--- config.mk ---
export PLATFORM = ihp-sg13g2
export DESIGN_NAME = sram_fifo_ctrl
export DESIGN_NICKNAME = d
export VERILOG_FILES = /design/src/rtl/sram_fifo_ctrl_pkg.sv /design/src/rtl/sram_fifo_ctrl_fifo_pointer.sv /design/src/rtl/sram_fifo_ctrl.sv
export SDC_FILE = /design/constraint.sdc
export NUM_CORES = 1
export LEC_CHECK = 0
export ABC_AREA = 1
export BUFFER_PORTS_ARGS = -buffer_cell sg13g2_buf_4
export CORE_AREA = 17 17 80 83
export CTS_CLUSTER_DIAMETER = 80
export DETAILED_ROUTE_END_ITERATION = 12
export DIE_AREA = 0 0 97 100
export GPL_TIMING_DRIVEN = 1
export PLACE_DENSITY = 0.7
export SLEW_MARGIN = 5
export SYNTH_ARGS = -nofsm -noshare
export SYNTH_HDL_FRONTEND = slang
export SYNTH_HIERARCHICAL = 1
export SYNTH_SLANG_ARGS = --single-unit
--- constraint.sdc ---
create_clock -name clk -period 1.5 [get_ports clk]
set_input_delay 0.3 -clock clk [delete_from_list [all_inputs] [get_ports clk]]
set_output_delay 0.3 -clock clk [all_outputs]
set_load 0.02 [all_outputs]
--- src/rtl/sram_fifo_ctrl_pkg.sv ---
// rtl/sram_fifo_ctrl_pkg.sv - default sizing for the PSX byte FIFO
//
// Purpose : shared defaults for sram_fifo_ctrl and a pointer helper.
// Ports   : none (package).
package sram_fifo_ctrl_pkg;

    localparam int DEF_DATA_BITS   = 8;
    localparam int DEF_ADDR_BITS   = 4;
    localparam int DEF_ALMOST_FULL = 12;

    // Occupancy from two wrap-bit pointers; modulo arithmetic falls out of
    // the fixed operand width, so no special case is needed at roll-over.
    function automatic logic [DEF_ADDR_BITS:0] occupancy(
        input logic [DEF_ADDR_BITS:0] wr,
        input logic [DEF_ADDR_BITS:0] rd
    );
        return wr - rd;
    endfunction

endpackage

--- src/rtl/sram_fifo_ctrl_fifo_pointer.sv ---
// rtl/sram_fifo_ctrl_fifo_pointer.sv - wrapping FIFO pointer with clear and increment
//
// Purpose : BITS-wide counter used for both the write and read pointers.
// Ports   : clk_i    clock
//           rst_ni   asynchronous active-low reset
//           clr_i    synchronous clear, wins over inc_i
//           inc_i    advance by one at the clock edge
//           ptr_o    current pointer value
//           nxt_o    value the pointer takes at the next edge
module fifo_pointer #(
    parameter int BITS = 5
) (
    input  logic            clk_i,
    input  logic            rst_ni,
    input  logic            clr_i,
    input  logic            inc_i,
    output logic [BITS-1:0] ptr_o,
    output logic [BITS-1:0] nxt_o
);

    logic [BITS-1:0] ptr_q;
    logic [BITS-1:0] ptr_d;

    always_comb begin
        ptr_d = ptr_q;
        if (clr_i) begin
            ptr_d = '0;
        end else if (inc_i) begin
            ptr_d = ptr_q + BITS'(1);
        end
    end

    always_ff @(posedge clk_i or negedge rst_ni) begin
        if (!rst_ni) begin
            ptr_q <= '0;
        end else begin
            ptr_q <= ptr_d;
        end
    end

    assign ptr_o = ptr_q;
    assign nxt_o = ptr_d;

endmodule

--- src/rtl/sram_fifo_ctrl.sv ---
// rtl/sram_fifo_ctrl.sv - first-word-fall-through FIFO sequencer around an external dual-port SRAM
//
// Purpose : owns pointers, occupancy and both handshakes; the SRAM (async read)
//           lives outside and is driven through the ram_* ports.
// Ports   : clk, reset (async active-low), flush (sync clear)
//           in_data/in_valid/in_ready      producer side
//           out_data/out_valid/out_ready   consumer side (out_data = ram_read_data)
//           count, almost_full             status (almost_full registered)
//           ram_write_en/addr/data, ram_read_addr, ram_read_data  SRAM side
module sram_fifo_ctrl
    import sram_fifo_ctrl_pkg::*;
#(
    parameter int DATA_BITS   = DEF_DATA_BITS,
    parameter int ADDR_BITS   = DEF_ADDR_BITS,
    parameter int ALMOST_FULL = DEF_ALMOST_FULL
) (
    input  logic                 clk,
    input  logic                 reset,
    input  logic                 flush,
    input  logic [DATA_BITS-1:0] in_data,
    input  logic                 in_valid,
    output logic                 in_ready,
    output logic [DATA_BITS-1:0] out_data,
    output logic                 out_valid,
    input  logic                 out_ready,
    output logic [ADDR_BITS:0]   count,
    output logic                 almost_full,
    output logic                 ram_write_en,
    output logic [ADDR_BITS-1:0] ram_write_addr,
    output logic [DATA_BITS-1:0] ram_write_data,
    output logic [ADDR_BITS-1:0] ram_read_addr,
    input  logic [DATA_BITS-1:0] ram_read_data
);

    localparam int PW = ADDR_BITS + 1;

    logic [PW-1:0] wr_ptr;
    logic [PW-1:0] rd_ptr;
    logic [PW-1:0] wr_ptr_d;
    logic [PW-1:0] rd_ptr_d;
    logic [PW-1:0] count_d;
    logic          full;
    logic          empty;
    logic          push;
    logic          pop;
    logic          almost_full_q;

    fifo_pointer #(.BITS(PW)) u_wr_ptr (
        .clk_i  (clk),
        .rst_ni (reset),
        .clr_i  (flush),
        .inc_i  (push),
        .ptr_o  (wr_ptr),
        .nxt_o  (wr_ptr_d)
    );

    fifo_pointer #(.BITS(PW)) u_rd_ptr (
        .clk_i  (clk),
        .rst_ni (reset),
        .clr_i  (flush),
        .inc_i  (pop),
        .ptr_o  (rd_ptr),
        .nxt_o  (rd_ptr_d)
    );

    assign empty = (wr_ptr == rd_ptr);
    assign full  = (wr_ptr[ADDR_BITS] != rd_ptr[ADDR_BITS]) &&
                   (wr_ptr[ADDR_BITS-1:0] == rd_ptr[ADDR_BITS-1:0]);

    // Status comes only from registered pointers, so a same-cycle pop never
    // opens in_ready and a same-cycle push never raises out_valid.
    assign in_ready  = ~full & ~flush;
    assign out_valid = ~empty & ~flush;
    assign push      = in_valid & in_ready;
    assign pop       = out_valid & out_ready;

    assign count   = wr_ptr - rd_ptr;
    assign count_d = wr_ptr_d - rd_ptr_d;

    assign ram_write_en   = push;
    assign ram_write_addr = wr_ptr[ADDR_BITS-1:0];
    assign ram_write_data = in_data;
    assign ram_read_addr  = rd_ptr[ADDR_BITS-1:0];
    assign out_data       = ram_read_data;

    // Computed from next-state occupancy so the flag lands on the same edge
    // as the count it describes.
    always_ff @(posedge clk or negedge reset) begin
        if (!reset) begin
            almost_full_q <= 1'b0;
        end else begin
            almost_full_q <= (count_d >= PW'(ALMOST_FULL));
        end
    end

    assign almost_full = almost_full_q;

endmodule

# == After elaboration in Yosys (flattened, before gate mapping) ==
# Cells that the tools add are included.
# totals
regBits,11
output_inout_bits,33
elab_cells,23
# classes
add_sub_neg,4
magnitude_cmp,1
n_eq_ne,3
muxes,4
bitwise_logic,7
n_reduce_logical,1
# ops
op,n
$mux 5,4
$add 5x1->5 const B,2
$sub 5x5->5,2
$eq 5x5->1,1
$ge 5x4->1 const B,1
$and 1x1->1,4
$eq 4x4->1,1
$not 1->1,3
$logic_and 1x1->1,1
$ne 1x1->1,1

# == Longest topological paths before layout ==
# Gate-level depths: netlist of the first run.
# depth
ltp_word,9
depth_mapped,21
ltp_nobuf,21

# == Modules after synthesis ==
# The synthesis of the first run kept the hierarchy.
# by_module_without_submodules
mod,instances,cells_per_inst,area_per_inst_um2,seq_area_each_um2
fifo_pointer,2,25,422.8,244.9
sram_fifo_ctrl,1,71,705.8,49.0

# == Worst setup path before layout of the first run ==
# Ideal clock, no wire load.
# synth_path
path_type,reg-to-reg
start,"register u_wr_ptr.ptr_q[0], in the netlist u_wr_ptr/ptr_o[0]"
end,"register almost_full_q, in the netlist almost_full"
setup_time_ns,0.125
arrival_ns,1.815
required_ns,1.375
slack_ns,-0.440
path_stages_with_launch,17
n_path_buf,0
synth_period_minus_slack_ns,1.940
path_cell_list,dfrbpq_1 xor2_1 nor2_2 nand3_1 nor2b_1 nor2_2 and2_1 nand2_2 nor2_1 nor2_1 nor3_1 xnor2_1 nand3_1 nand2_1 nand2_2 nand3_1 nand3_1
# synth_between
elab_chain_len,9
elab_cells_between_ends,16
# synth_rtl
element,line_no,text
from (decl),sram_fifo_ctrl_fifo_pointer.sv:21,logic [BITS-1:0] ptr_q;
from (signal assigned),sram_fifo_ctrl_fifo_pointer.sv:37,ptr_q <= ptr_d;
$eq 4x4->1,sram_fifo_ctrl.sv:68,(wr_ptr[ADDR_BITS-1:0] == rd_ptr[ADDR_BITS-1:0]);
$logic_and 1x1->1,sram_fifo_ctrl.sv:67,assign full = (wr_ptr[ADDR_BITS] != rd_ptr[ADDR_BITS]) &&
$not 1->1,sram_fifo_ctrl.sv:72,assign in_ready = ~full & ~flush;
$and 1x1->1,sram_fifo_ctrl.sv:72,
named net in_ready,sram_fifo_ctrl.sv:22,"output logic in_ready,"
$and 1x1->1,sram_fifo_ctrl.sv:74,assign push = in_valid & in_ready;
named net ram_write_en,sram_fifo_ctrl.sv:28,"output logic ram_write_en,"
$mux 5,sram_fifo_ctrl_fifo_pointer.sv:28,end else if (inc_i) begin
$mux 5,sram_fifo_ctrl_fifo_pointer.sv:26,if (clr_i) begin
named net wr_ptr_d[2],sram_fifo_ctrl.sv:39,logic [PW-1:0] wr_ptr_d;
$sub 5x5->5,sram_fifo_ctrl.sv:78,assign count_d = wr_ptr_d - rd_ptr_d;
$ge 5x4->1,sram_fifo_ctrl.sv:92,almost_full_q <= (count_d >= PW'(ALMOST_FULL));
to (signal assigned),sram_fifo_ctrl.sv:92,
to (decl),sram_fifo_ctrl.sv:46,logic almost_full_q;
# The timed path passes the listed nets, and every way through them passes these cells.

# == Final worst setup path of the first run ==
# layout_path
start,"register u_wr_ptr.ptr_q[1], in the netlist u_wr_ptr/ptr_o[1]"
end,"register almost_full_q, in the netlist almost_full"
# layout_between
elab_cells_between_ends,16
# layout_lines
element,line_no,text
$eq 5x5->1,sram_fifo_ctrl.sv:66,assign empty = (wr_ptr == rd_ptr);
$not 1->1,sram_fifo_ctrl.sv:73,assign out_valid = ~empty & ~flush;
$and 1x1->1,sram_fifo_ctrl.sv:73,
$and 1x1->1,sram_fifo_ctrl.sv:75,assign pop = out_valid & out_ready;
named net pop,sram_fifo_ctrl.sv:45,logic pop;
$mux 5,sram_fifo_ctrl_fifo_pointer.sv:28,
$mux 5,sram_fifo_ctrl_fifo_pointer.sv:26,
named net rd_ptr_d[2],sram_fifo_ctrl.sv:40,logic [PW-1:0] rd_ptr_d;
$sub 5x5->5,sram_fifo_ctrl.sv:78,
$ge 5x4->1,sram_fifo_ctrl.sv:92,
# The timed path passes the listed nets, and every way through them passes these cells.

==> summary.txt, run 1 <==
Die
  • Rows: 16
  • Starting Density: 41.1%
  • # Taps: 0
  • Die Ht: 100 um
  • Ports: 54
  • Core area: 3770 um^2
  • DIE AREA: 9700 um^2
  • Die W: 97 um

Final layout
  • Final-stage net count: 195
  • Share of layout cells above drive strength 1: 40.5%
  • Area growth syn-to-layout: 39.5%
  • Diodes inserted: 0
  • Final instance area: 2160 um^2

Route
  • DRT Wirelength: 3500 um
  • Routed wl Metal4: 53 um
  • DRC: 0
  • Initial DRC Count: 41
  • Vias after detailed routing: 868
  • Drt wl/cell: 20.2 um
  • Top layer in use: Metal4
  • Antenna Violating Nets Remaining: 0
  • First-pass iteration count of the detailed router: 4
  • Metal2 WL: 2020 um
  • Wire length on Metal3: 1420 um
  • Vias per cell: 5.02

Critical path
  • Critical Path Start Type: flop
  • Critical path capture point type: flop
  • Kind of critical path: reg -> reg
  • CP delay by family, top: simple AND/OR/NAND/NOR gates
  • CP max stage delay: 210 ps
  • CP cell instances: inv_4, nor2_2, nand2b_2, nor2_2, nand3_1, nor2_1, nor2_2, and2_2, nand2_2, nor3_2, buf_1, nor3_2, xnor2_1, buf_1, buf_1, xnor2_1, nand3_1, nand3_1
  • CP max FO: 3
  • Slowest stage cell, crit path: dfrbpq_2
  • Critical Path RT: 1560 ps
  • Worst reg2reg path depth: 18
  • Crit path DAT: 1800 ps
  • Buf+Inv Stages, Crit Path: 4
  • CP Depth: 18

Clock network
  • H-Tree Depth: 1
  • Clk pin slew, worst setup/hold paths: 70 ps
  • Clock Sinks: 11
  • Worst skew pair latency: 180 ps
  • Worst-case clock buffer depth: 2
  • CTS buffer count: 3
  • Root buffer cell: buf_2
  • CTS tree: done

GRT
  • Initial antenna violation count: 0
  • Vias in the first global route: 869
  • Grt ovf: 0
  • Largest net degree at the start of global routing: 9
  • Global Route Usage Sum: 5.19%
  • First-pass GRT wire length: 5250 um

Synthesis
  • Share of the synthesized area in the top cell type: 34.7%
  • Syn avg cell area: 12.8 um^2
  • Seq cells post-synth: 11
  • Area leader, netlist: dfrbpq_1
  • Leading cell type by number of instances after synthesis: buf_1
  • YS warnings: 5
  • Top FF cell, synth: dfrbpq_1
  • Top cells by area, synth: dfrbpq_1 35%, buf_1 7.5%, xnor2_1 6.5%
  • Register area share after synthesis: 34.7%
  • Mapped Nets: 142
  • Netlist Area Pre-Place: 1550 um^2
  • Synth cell count leaders: 16 x buf_1, 12 x inv_1, 12 x nor2_1
  • Yosys cell types: 22
  • Cells after Synth: 121

Power and ir drop
  • Total Power: 0.615 mW
  • Maximum vdd drop: 2630 uV
  • Int Power: 0.495 mW
  • Comb power frac: 16.9%
  • Switching Fraction: 19.6%
  • Switching Power: 0.120 mW
  • Clock Power Share: 17.4%
  • Sequential share of power: 65.7%
  • Leak Pwr: 112 nW
  • PwrDens: 284 nW/um^2

STA
  • Max transition margin: 92.1%
  • Post-route clock period utilization: 116%
  • Setup_tns: -244 ps
  • RSZ-0062 raised after global routing: yes
  • Final count of negative-setup-slack endpoints: 1
  • Final min period: 1740 ps
  • Max Freq: 574 MHz
  • Skew final: 5.55 ps
  • Slew @ Worst Pin: 198 ps
  • Max-fanout violation count: 0
  • Max Slew Vio Count: 0
  • Worst setup margin: -244 ps
  • Final Hold Vio Count: 0

Run
  • Max-cap violations: 0

Placement
  • Port Buffers: 21
  • HPWL Detailed: 2860 um
  • GPL Wtd Cong: 0.472
  • Placed Area: 1990 um^2

Outcome
  • Outcome: finished, violations left
  • Failing checks: setup timing

Min path
  • Hold crit path type: in -> async
## routing by layer
layer	vias up	global-route usage, %
Metal4	0	0.373
Metal3	9	7.06
Metal2	388	14.5
Metal5	-	0
Metal1	471	-
## registers in the layout, indices dropped and copies added (netlist names)
register and count:
u_wr_ptr/ptr_o 5, u_rd_ptr/ptr_o 5, almost_full 1
## final cells by class
cell class	instances	area, um^2
Inverter	15	90.7
Clock inverter	1	5.44
Clock buffer	3	27.2
Fill cell	231	1610
Multi-Input combinational cell	79	869
Sequential cell	11	546
Timing Repair Buffer	64	626
## logic make-up (layout without fill, tap and decap cells)
| logic type | Yosys count | count (layout) | share of synthesized area (%) |
|---|---|---|---|
| flops | 11 | 11 | 34.7 |
| buf+inv | 31 | 83 | 13.3 |
| xor+xnor | 11 | 11 | 10.3 |
| compound gates | 4 | 4 | 2.69 |
| simple gates | 64 | 64 | 38.9 |
## what timing repair did
action	4_1_cts	5_1_grt
gates resized for setup	7	10
hold buffers	0	0
endpoints found under the setup margin	1	5
pin swaps	9	18
setup buffers	4	7
## final timing paths
check                                  start                end  slack, ps
max                        u_wr_ptr/ptr_o[1]        almost_full       -240
min                                    reset        almost_full        320
max reg2reg                u_wr_ptr/ptr_o[1]        almost_full       -240
min reg2reg                u_rd_ptr/ptr_o[0]  u_rd_ptr/ptr_o[0]        470
max in group asynchronous              reset  u_rd_ptr/ptr_o[2]        940
min in group clk           u_rd_ptr/ptr_o[0]  u_rd_ptr/ptr_o[0]        470
## layout by cell type, fill, tap and decap left out
cell type / netlist / layout
nand3_1: 8 / 8
nor2b_1: 4 / 3
dfrbpq_2: 0 / 4
inv_4: 1 / 1
nor2_1: 12 / 10
nor3_1: 6 / 2
nand2b_2: 3 / 4
dfrbpq_1: 11 / 7
xor2_1: 4 / 4
nor3_2: 2 / 6
buf_1: 16 / 38
nand2b_1: 4 / 3
inv_2: 2 / 2
buf_4: 0 / 21
a21oi_2: 1 / 1
and2_2: 0 / 2
buf_2: 0 / 8
nand2_2: 6 / 10
inv_1: 12 / 13
a21oi_1: 1 / 1
nor2b_2: 3 / 4
nand2_1: 9 / 5
nor2_2: 5 / 7
xnor2_1: 7 / 7
o21ai_1: 2 / 2
## stage by stage
step,setup WS (ps),hold WS (ps),utilization (%),cells
detailed placement,-273,457,52.7,158
CTS,-222,319,55.1,166
global placement,-149,447,52.7,158
floorplan,-280,361,-,121
finish,-244,319,57.4,173
global route,-345,306,57.4,173
## power groups by stage
stage                     sequential [mW]  clock (mW)  combinational, mW
after CTS                           0.404       0.109             0.0998
after detailed placement            0.411           0             0.0979
final                               0.404       0.107              0.104
after global placement              0.411           0             0.0951
after floorplan                     0.417           0             0.0617
after global routing                0.403       0.122              0.114
## worst register-to-register path, stage delays in order, from the launching register on
cell,delay (ps)
dfrbpq_2,210
inv_4,30
nor2_2,30
nand2b_2,110
nor2_2,60
nand3_1,110
nor2_1,100
nor2_2,60
and2_2,90
nand2_2,50
nor3_2,40
buf_1,80
nor3_2,100
xnor2_1,140
buf_1,100
buf_1,70
xnor2_1,90
nand3_1,110
nand3_1,60
No activity file was read; power rests on OpenSTA's default activity.
==> inputs of run 2 (changes only) <==
--- a/config.mk
+++ b/config.mk
@@ -13,6 +13,7 @@
 export DIE_AREA = 0 0 97 100
 export GPL_TIMING_DRIVEN = 1
 export PLACE_DENSITY = 0.7
+export SETUP_SLACK_MARGIN = 0.05
 export SLEW_MARGIN = 5
 export SYNTH_ARGS = -nofsm -noshare
 export SYNTH_HDL_FRONTEND = slang
==> run 2 against run 1 <==
- the flow still finishes with violations (setup timing)
- clock skew decreased by 1.1 ps
- sequential cell count unchanged
- first-iteration DRC count decreased by 7.3%
- non-clock buffer count increased by 5
- critical path depth unchanged
- total power increased by 1.9%
- maximum frequency increased by 0.23%
- sequential power about the same
- count of clock-buffer cells in the layout unchanged
- critical endpoint unchanged
- largest cell class unchanged
- highest routed layer unchanged
==> summary.txt, run 2 (synthesis results as in run 1) <==
Die
  • DIE AREA: 9700 um^2 (unchanged)
  • # Taps: 0 (unchanged)
  • Core area: 3770 um^2 (unchanged)
  • Starting Density: 41.1% (unchanged)
  • Rows: 16 (unchanged)
  • Die Ht: 100 um (unchanged)
  • Ports: 54 (unchanged)
  • Die W: 97 um (unchanged)

Route
  • DRC: 0 (unchanged)
  • Vias per cell: 4.89 (was 5.02)
  • Vias after detailed routing: 871 (was 868)
  • First-pass iteration count of the detailed router: 4 (unchanged)
  • Antenna Violating Nets Remaining: 0 (unchanged)
  • Initial DRC Count: 38 (was 41)
  • DRT Wirelength: 3540 um (was 3500 um)
  • Drt wl/cell: 19.9 um (was 20.2 um)

Final layout
  • Final-stage net count: 200 (was 195)
  • Commonest cells after routing, fill and taps aside: 41 x buf_1, 20 x buf_4, 13 x inv_1 (was 38 x buf_1, 21 x buf_4, 13 x inv_1)
  • Commonest non-fill, non-tap cell in the layout: buf_1 (unchanged)
  • Fillers: 228 (was 231)
  • Area growth syn-to-layout: 47.1% (was 39.5%)
  • Finished Core Util: 60.5% (was 57.4%)
  • Final instance area: 2280 um^2 (was 2160 um^2)
  • Reg area: 546 um^2 (unchanged)
  • Diodes inserted: 0 (unchanged)
  • Footprint of the multi-input gates: 873 um^2 (was 869 um^2)
  • Share of layout cells above drive strength 1: 41.0% (was 40.5%)

STA
  • Slew @ Worst Pin: 195 ps (was 198 ps)
  • RSZ-0062 raised after global routing: yes (unchanged)
  • Max transition margin: 92.2% (was 92.1%)
  • Max-fanout violation count: 0 (unchanged)
  • Hold slack: 319 ps (about the same)
  • Final count of negative-setup-slack endpoints: 1 (unchanged)
  • Max Slew Vio Count: 0 (unchanged)
  • Worst setup margin: -240 ps (was -244 ps)
  • Post-route clock period utilization: 116% (about the same)
  • Final min period: 1740 ps (about the same)
  • Max Freq: 575 MHz (was 574 MHz)
  • Skew final: 4.49 ps (was 5.55 ps)
  • Final Hold Vio Count: 0 (unchanged)

Clock network
  • Clock Sinks: 11 (unchanged)
  • Root buffer cell: buf_2 (unchanged)
  • CTS buffer count: 3 (unchanged)
  • CTS tree: done (unchanged)
  • H-Tree Depth: 1 (unchanged)
  • Worst skew pair latency: 170 ps (was 180 ps)
  • Clk pin slew, worst setup/hold paths: 70 ps (about the same)
  • Worst-case clock buffer depth: 2 (unchanged)
  • Post-cts hold buffer count: 0 (unchanged)

Min path
  • Hold crit path type: in -> async (unchanged)

Power and ir drop
  • PwrDens: 275 nW/um^2 (was 284 nW/um^2)
  • Maximum vdd drop: 3170 uV (was 2630 uV)
  • Leak Pwr: 107 nW (was 112 nW)

GRT
  • Grt ovf: 0 (unchanged)
  • Initial antenna violation count: 0 (unchanged)
  • Largest net degree at the start of global routing: 9 (unchanged)
  • Vias in the first global route: 874 (was 869)
  • First-pass GRT wire length: 5260 um (was 5250 um)
  • Global Route Usage Sum: 5.20% (was 5.19%)

Placement
  • HPWL Detailed: 2860 um (unchanged)
  • GPL Wtd Cong: 0.472 (unchanged)
  • Placed Area: 1990 um^2 (unchanged)
  • Port Buffers: 21 (unchanged)

Critical path
  • Crit path DAT: 1800 ps (about the same)
  • CP max FO: 3 (unchanged)
  • Kind of critical path: reg -> reg (unchanged)
  • Critical Path Start Type: flop (unchanged)
  • Critical Path RT: 1560 ps (about the same)
  • Critical path capture point type: flop (unchanged)

Run
  • Max-cap violations: 0 (unchanged)

Outcome
  • Outcome: finished, violations left (unchanged)
  • Failing checks: setup timing (unchanged)
run 2: cell count changes in the layout (fill, tap and decap cells not counted):
cell      delta
buf_1        +3
buf_8        +3
a21oi_1      -1
a21oi_2      +1
buf_16       +1
buf_2        -1
buf_4        -1
nand2b_1     +1
nand2b_2     -1
nor2_1       -1
nor2_2       +1
run 2: timing repair:
item	CTS	global route
endpoints found under the setup margin	3	5
setup buffers	5	16
resized for setup	8	17
pin swaps	9	25
run 2: final timing paths:
check                                       start           endpoint  slack (ps)  cells after the start
max in group asynchronous                   reset  u_rd_ptr/ptr_o[2]         940                      2
worst max-delay path            u_wr_ptr/ptr_o[1]        almost_full        -240                     18
worst min register to register  u_rd_ptr/ptr_o[0]  u_rd_ptr/ptr_o[0]         460                      3
worst max register to register  u_wr_ptr/ptr_o[1]        almost_full        -240                     18
min in group clk                u_rd_ptr/ptr_o[0]  u_rd_ptr/ptr_o[0]         460                      3
worst min-delay path                        reset        almost_full         320                      1
run 2: layout make-up:
| class | instances | area share (%) |
|---|---|---|
| clock inverters | 1 | 0.238 |
| flip-flops and latches | 11 | 23.9 |
| inverters | 15 | 3.97 |
| repair buffers | 69 | 32.4 |
| multi-input cells | 79 | 38.2 |
| clock buffers | 3 | 1.19 |
run 2: critical path: stages, from the launching register on:
cell	delay (ps)
dfrbpq_2	210
inv_4	30
nor2_2	30
nand2b_2	110
nor2_2	60
nand3_1	110
nor2_1	100
nor2_2	60
and2_2	90
nand2_2	50
nor3_2	40
buf_1	80
nor3_2	100
xnor2_1	140
buf_1	100
buf_1	70
xnor2_1	90
nand3_1	110
nand3_1	60
run 2: per-layer routing:
metal,vias up,GRT usage (%),wire length [um]
Metal1,480,-,-
Metal2,380,14.6,2080
Metal3,11,7.06,1410
Metal4,0,0.373,49
Metal5,-,0,0
run 2: through the flow:
| step | std cells | TNS (ps) | setup WS (ps) | power [mW] |
|---|---|---|---|---|
| detailed placement | 158 | -273 | -273 | 0.509 |
| CTS | 167 | -222 | -222 | 0.614 |
| global route | 178 | -457 | -340 | 0.651 |
| global placement | 158 | -149 | -149 | 0.506 |
| floorplan | 121 | -280 | -280 | 0.478 |
| finish | 178 | -240 | -240 | 0.627 |
run 2: report_power, final:
part	switching [mW]	internal [mW]	total (mW)
clock network	0.0644	0.0420	0.107
logic	0.0558	0.0602	0.116
registers	0.00203	0.402	0.404
==> inputs of run 3 (changes only) <==
--- a/config.mk
+++ b/config.mk
@@ -5,7 +5,6 @@
 export SDC_FILE = /design/constraint.sdc
 export NUM_CORES = 1
 export LEC_CHECK = 0
-export ABC_AREA = 1
 export BUFFER_PORTS_ARGS = -buffer_cell sg13g2_buf_4
 export CORE_AREA = 17 17 80 83
 export CTS_CLUSTER_DIAMETER = 80
==> run 3 against run 2 <==
- the flow still finishes with violations (setup timing)
- critical path depth is 5 lower
- clock skew is 3.9 ps higher
- core utilization is 0.29 points higher
- critical path type unchanged
- largest power group unchanged
==> summary.txt, run 3 <==
Clock network
  • CTS tree: done (unchanged)
  • Clock Sinks: 11 (unchanged)
  • CTS buffer count: 3 (unchanged)
  • Root buffer cell: buf_2 (unchanged)
  • Worst skew pair latency: 170 ps (about the same)
  • Worst-case clock buffer depth: 2 (unchanged)
  • H-Tree Depth: 1 (unchanged)
  • Clk pin slew, worst setup/hold paths: 70 ps (about the same)

Synthesis
  • Mapped Nets: 137 (was 142)
  • Netlist Area Pre-Place: 1560 um^2 (was 1550 um^2)
  • YS warnings: 5 (unchanged)
  • Syn avg cell area: 13.5 um^2 (was 12.8 um^2)
  • Top cells by area, synth: dfrbpq_1 34%, xor2_1 10%, buf_1 7.4% (was dfrbpq_1 35%, buf_1 7.5%, xnor2_1 6.5%)
  • Seq cells post-synth: 11 (unchanged)
  • Cells after Synth: 116 (was 121)
  • Top FF cell, synth: dfrbpq_1 (unchanged)
  • Synth cell count leaders: 16 x buf_1, 11 x dfrbpq_1, 11 x xor2_1 (was 16 x buf_1, 12 x inv_1, 12 x nor2_1)
  • Yosys cell types: 23 (was 22)
  • Leading cell type by number of instances after synthesis: buf_1 (unchanged)
  • Share of the synthesized area in the top cell type: 34.5% (was 34.7%)
  • Area leader, netlist: dfrbpq_1 (unchanged)
  • Register area share after synthesis: 34.5% (was 34.7%)

Outcome
  • Outcome: finished, violations left (unchanged)
  • Failing checks: setup timing (unchanged)

Final layout
  • Fin cells: 174 (was 178)
  • Reg area: 548 um^2 (was 546 um^2)
  • Footprint of the multi-input gates: 945 um^2 (was 873 um^2)
  • Diodes inserted: 0 (unchanged)
  • Commonest non-fill, non-tap cell in the layout: buf_1 (unchanged)
  • Commonest cells after routing, fill and taps aside: 42 x buf_1, 22 x buf_4, 11 x xor2_1 (was 41 x buf_1, 20 x buf_4, 13 x inv_1)
  • Fillers: 221 (was 228)
  • Final-stage net count: 196 (was 200)
  • Share of layout cells above drive strength 1: 31.6% (was 41.0%)
  • Area growth syn-to-layout: 46.8% (was 47.1%)

Route
  • Vias per cell: 5.68 (was 4.89)
  • DRC: 0 (unchanged)
  • Antenna Violating Nets Remaining: 0 (unchanged)
  • Initial DRC Count: 65 (was 38)
  • Vias after detailed routing: 989 (was 871)
  • First-pass iteration count of the detailed router: 4 (unchanged)
  • Drt wl/cell: 22.4 um (was 19.9 um)
  • DRT Wirelength: 3890 um (was 3540 um)

STA
  • Final min period: 1730 ps (was 1740 ps)
  • Max transition margin: 90.2% (was 92.2%)
  • Slew @ Worst Pin: 245 ps (was 195 ps)
  • Final count of negative-setup-slack endpoints: 3 (was 1)
  • RSZ-0062 raised after global routing: yes (unchanged)
  • Worst setup margin: -233 ps (was -240 ps)
  • Skew final: 8.37 ps (was 4.49 ps)
  • Final Hold Vio Count: 0 (unchanged)
  • Max Freq: 577 MHz (was 575 MHz)
  • Max Slew Vio Count: 0 (unchanged)
  • Max-fanout violation count: 0 (unchanged)
  • Setup_tns: -303 ps (was -240 ps)
  • Post-route clock period utilization: 116% (about the same)

Die
  • # Taps: 0 (unchanged)
  • Die W: 97 um (unchanged)
  • Starting Density: 41.4% (was 41.1%)
  • Rows: 16 (unchanged)
  • Ports: 54 (unchanged)
  • Die Ht: 100 um (unchanged)
  • DIE AREA: 9700 um^2 (unchanged)
  • Core area: 3770 um^2 (unchanged)

Critical path
  • CP delay by family, top: simple AND/OR/NAND/NOR gates (unchanged)
  • CP max stage delay: 210 ps (about the same)
  • Setup crit end: almost_full (unchanged)
  • R2r setup slk: -230 ps (was -240 ps)
  • CP Depth: 13 (was 18)
  • R2R Path End: almost_full (unchanged)
  • Slowest stage cell, crit path: dfrbpq_2 (unchanged)
  • CP max FO: 4 (was 3)
  • CP cell instances: xor2_1, nor4_2, a21oi_2, and2_2, nand2_1, xor2_1, nor2_1, nand2b_1, o21ai_1, buf_1, a21oi_2, o21ai_1, and3_1 (was inv_4, nor2_2, nand2b_2, nor2_2, nand3_1, nor2_1, nor2_2, and2_2, nand2_2, nor3_2, buf_1, nor3_2, xnor2_1, buf_1, buf_1, xnor2_1, nand3_1, nand3_1)
  • Critical Path RT: 1550 ps (was 1560 ps)
  • CP startpoint: u_rd_ptr/ptr_o[1] (was u_wr_ptr/ptr_o[1])
  • Buf+Inv Stages, Crit Path: 1 (was 4)
  • R2r startpoint: u_rd_ptr/ptr_o[1] (was u_wr_ptr/ptr_o[1])
  • Kind of critical path: reg -> reg (unchanged)
  • Critical path capture point type: flop (unchanged)
  • Critical Path Start Type: flop (unchanged)
  • Worst reg2reg path depth: 13 (was 18)
  • Crit path DAT: 1780 ps (was 1800 ps)

Placement
  • DP Worst Slack: -271 ps (was -273 ps)
  • HPWL Detailed: 3020 um (was 2860 um)
  • Port Buffers: 21 (unchanged)
  • GPL Wtd Cong: 0.446 (was 0.472)
  • Placed cells: 157 (was 158)

Power and ir drop
  • Leak Pwr: 106 nW (was 107 nW)
  • Clock Power Share: 15.8% (was 17.0%)
  • Switching Power: 0.130 mW (was 0.122 mW)
  • Int Power: 0.516 mW (was 0.504 mW)
  • Comb power frac: 21.2% (was 18.5%)
  • Maximum vdd drop: 2350 uV (was 3170 uV)
  • Switching Fraction: 20.1% (was 19.5%)
  • PwrDens: 282 nW/um^2 (was 275 nW/um^2)
  • Total Power: 0.646 mW (was 0.627 mW)
  • Sequential share of power: 63.0% (was 64.5%)

GRT
  • Grt ovf: 0 (unchanged)
  • First-pass GRT wire length: 5980 um (was 5260 um)
  • Vias in the first global route: 944 (was 874)
  • Largest net degree at the start of global routing: 9 (unchanged)
  • Global Route Usage Sum: 5.71% (was 5.20%)
  • Initial antenna violation count: 0 (unchanged)

Min path
  • Hold crit path type: in -> async (unchanged)

Run
  • Max-cap violations: 0 (unchanged)
-- run 3: changes by cell type in the layout (fill, tap and decap cells not counted), sizes merged, moves of 2 or more --
cell,before,now
nor2b,7,5
or3,0,2
a21oi,2,10
nor4,0,2
xor2,4,11
nor3,8,1
nand2,15,6
nor2,17,9
inv,16,8
a221oi,0,2
o21ai,2,8
nand4,0,4
nand3,8,2
-- run 3: area by class of cell --
| class | instances | area share [%] |
|---|---|---|
| flip-flops and latches | 11 | 23.9 |
| repair buffers | 70 | 31.8 |
| clock buffers | 3 | 1.19 |
| multi-input cells | 82 | 41.2 |
| clock inverters | 1 | 0.237 |
| inverters | 7 | 1.66 |
-- run 3: cells by family (layout without fill, tap and decap cells) --
logic type	Yosys count	after routing	synth area share, %
AO/OA/AOI/OAI	21	21	13.1
XOR/XNOR	18	18	16.7
buffers and inverters	23	81	9.87
flip-flops	11	11	34.5
AND/OR/NAND/NOR	43	43	25.8
-- run 3: power groups by stage --
stage	clock network [mW]	registers, mW	logic, mW
4_1_cts	0.104	0.406	0.125
3_3_place_gp	0	0.414	0.115
3_5_place_dp	0	0.414	0.117
2_1_floorplan	0	0.421	0.0704
6_report	0.102	0.407	0.137
5_1_grt	0.117	0.406	0.147
-- run 3: worst min path at each step --
| stage | startpoint | endpoint | slack (ps) | cells after the start |
|---|---|---|---|---|
| 2_1_floorplan | u_wr_ptr/ptr_o[4] | u_wr_ptr/ptr_o[4] | 320 | 2 |
| 4_1_cts | reset | u_rd_ptr/ptr_o[1] | 330 | 1 |
| 3_3_place_gp | u_wr_ptr/ptr_o[4] | u_wr_ptr/ptr_o[4] | 400 | 3 |
| 6_report | reset | u_rd_ptr/ptr_o[1] | 330 | 1 |
| 3_5_place_dp | u_rd_ptr/ptr_o[4] | u_rd_ptr/ptr_o[4] | 420 | 3 |
| 5_1_grt | reset | u_rd_ptr/ptr_o[1] | 320 | 1 |
-- run 3: repair_timing --
action / CTS / global route
endpoints found under the setup margin: 5 / 8
gates resized for setup: 9 / 15
pin swaps: 19 / 11
hold buffers: 0 / 0
cloned: 0 / 0
setup buffers: 8 / 5
-- run 3: per-layer routing --
metal	part of all wire, %	routed length (um)	vias up	global-route usage [%]
Metal3	37	1430	56	6.30
Metal5	0	0	-	0
Metal2	56	2190	436	17.8
Metal4	7.1	277	0	0.586
Metal1	-	-	497	-
-- run 3: stage by stage --
stage                     util (%)  hold slack [ps]  area (um^2)
after floorplan                  -              317         1600
after global placement        54.4              399         2050
after detailed placement      54.4              420         2050
after CTS                     57.6              327         2180
after global routing          60.8              317         2290
final                         60.8              331         2290
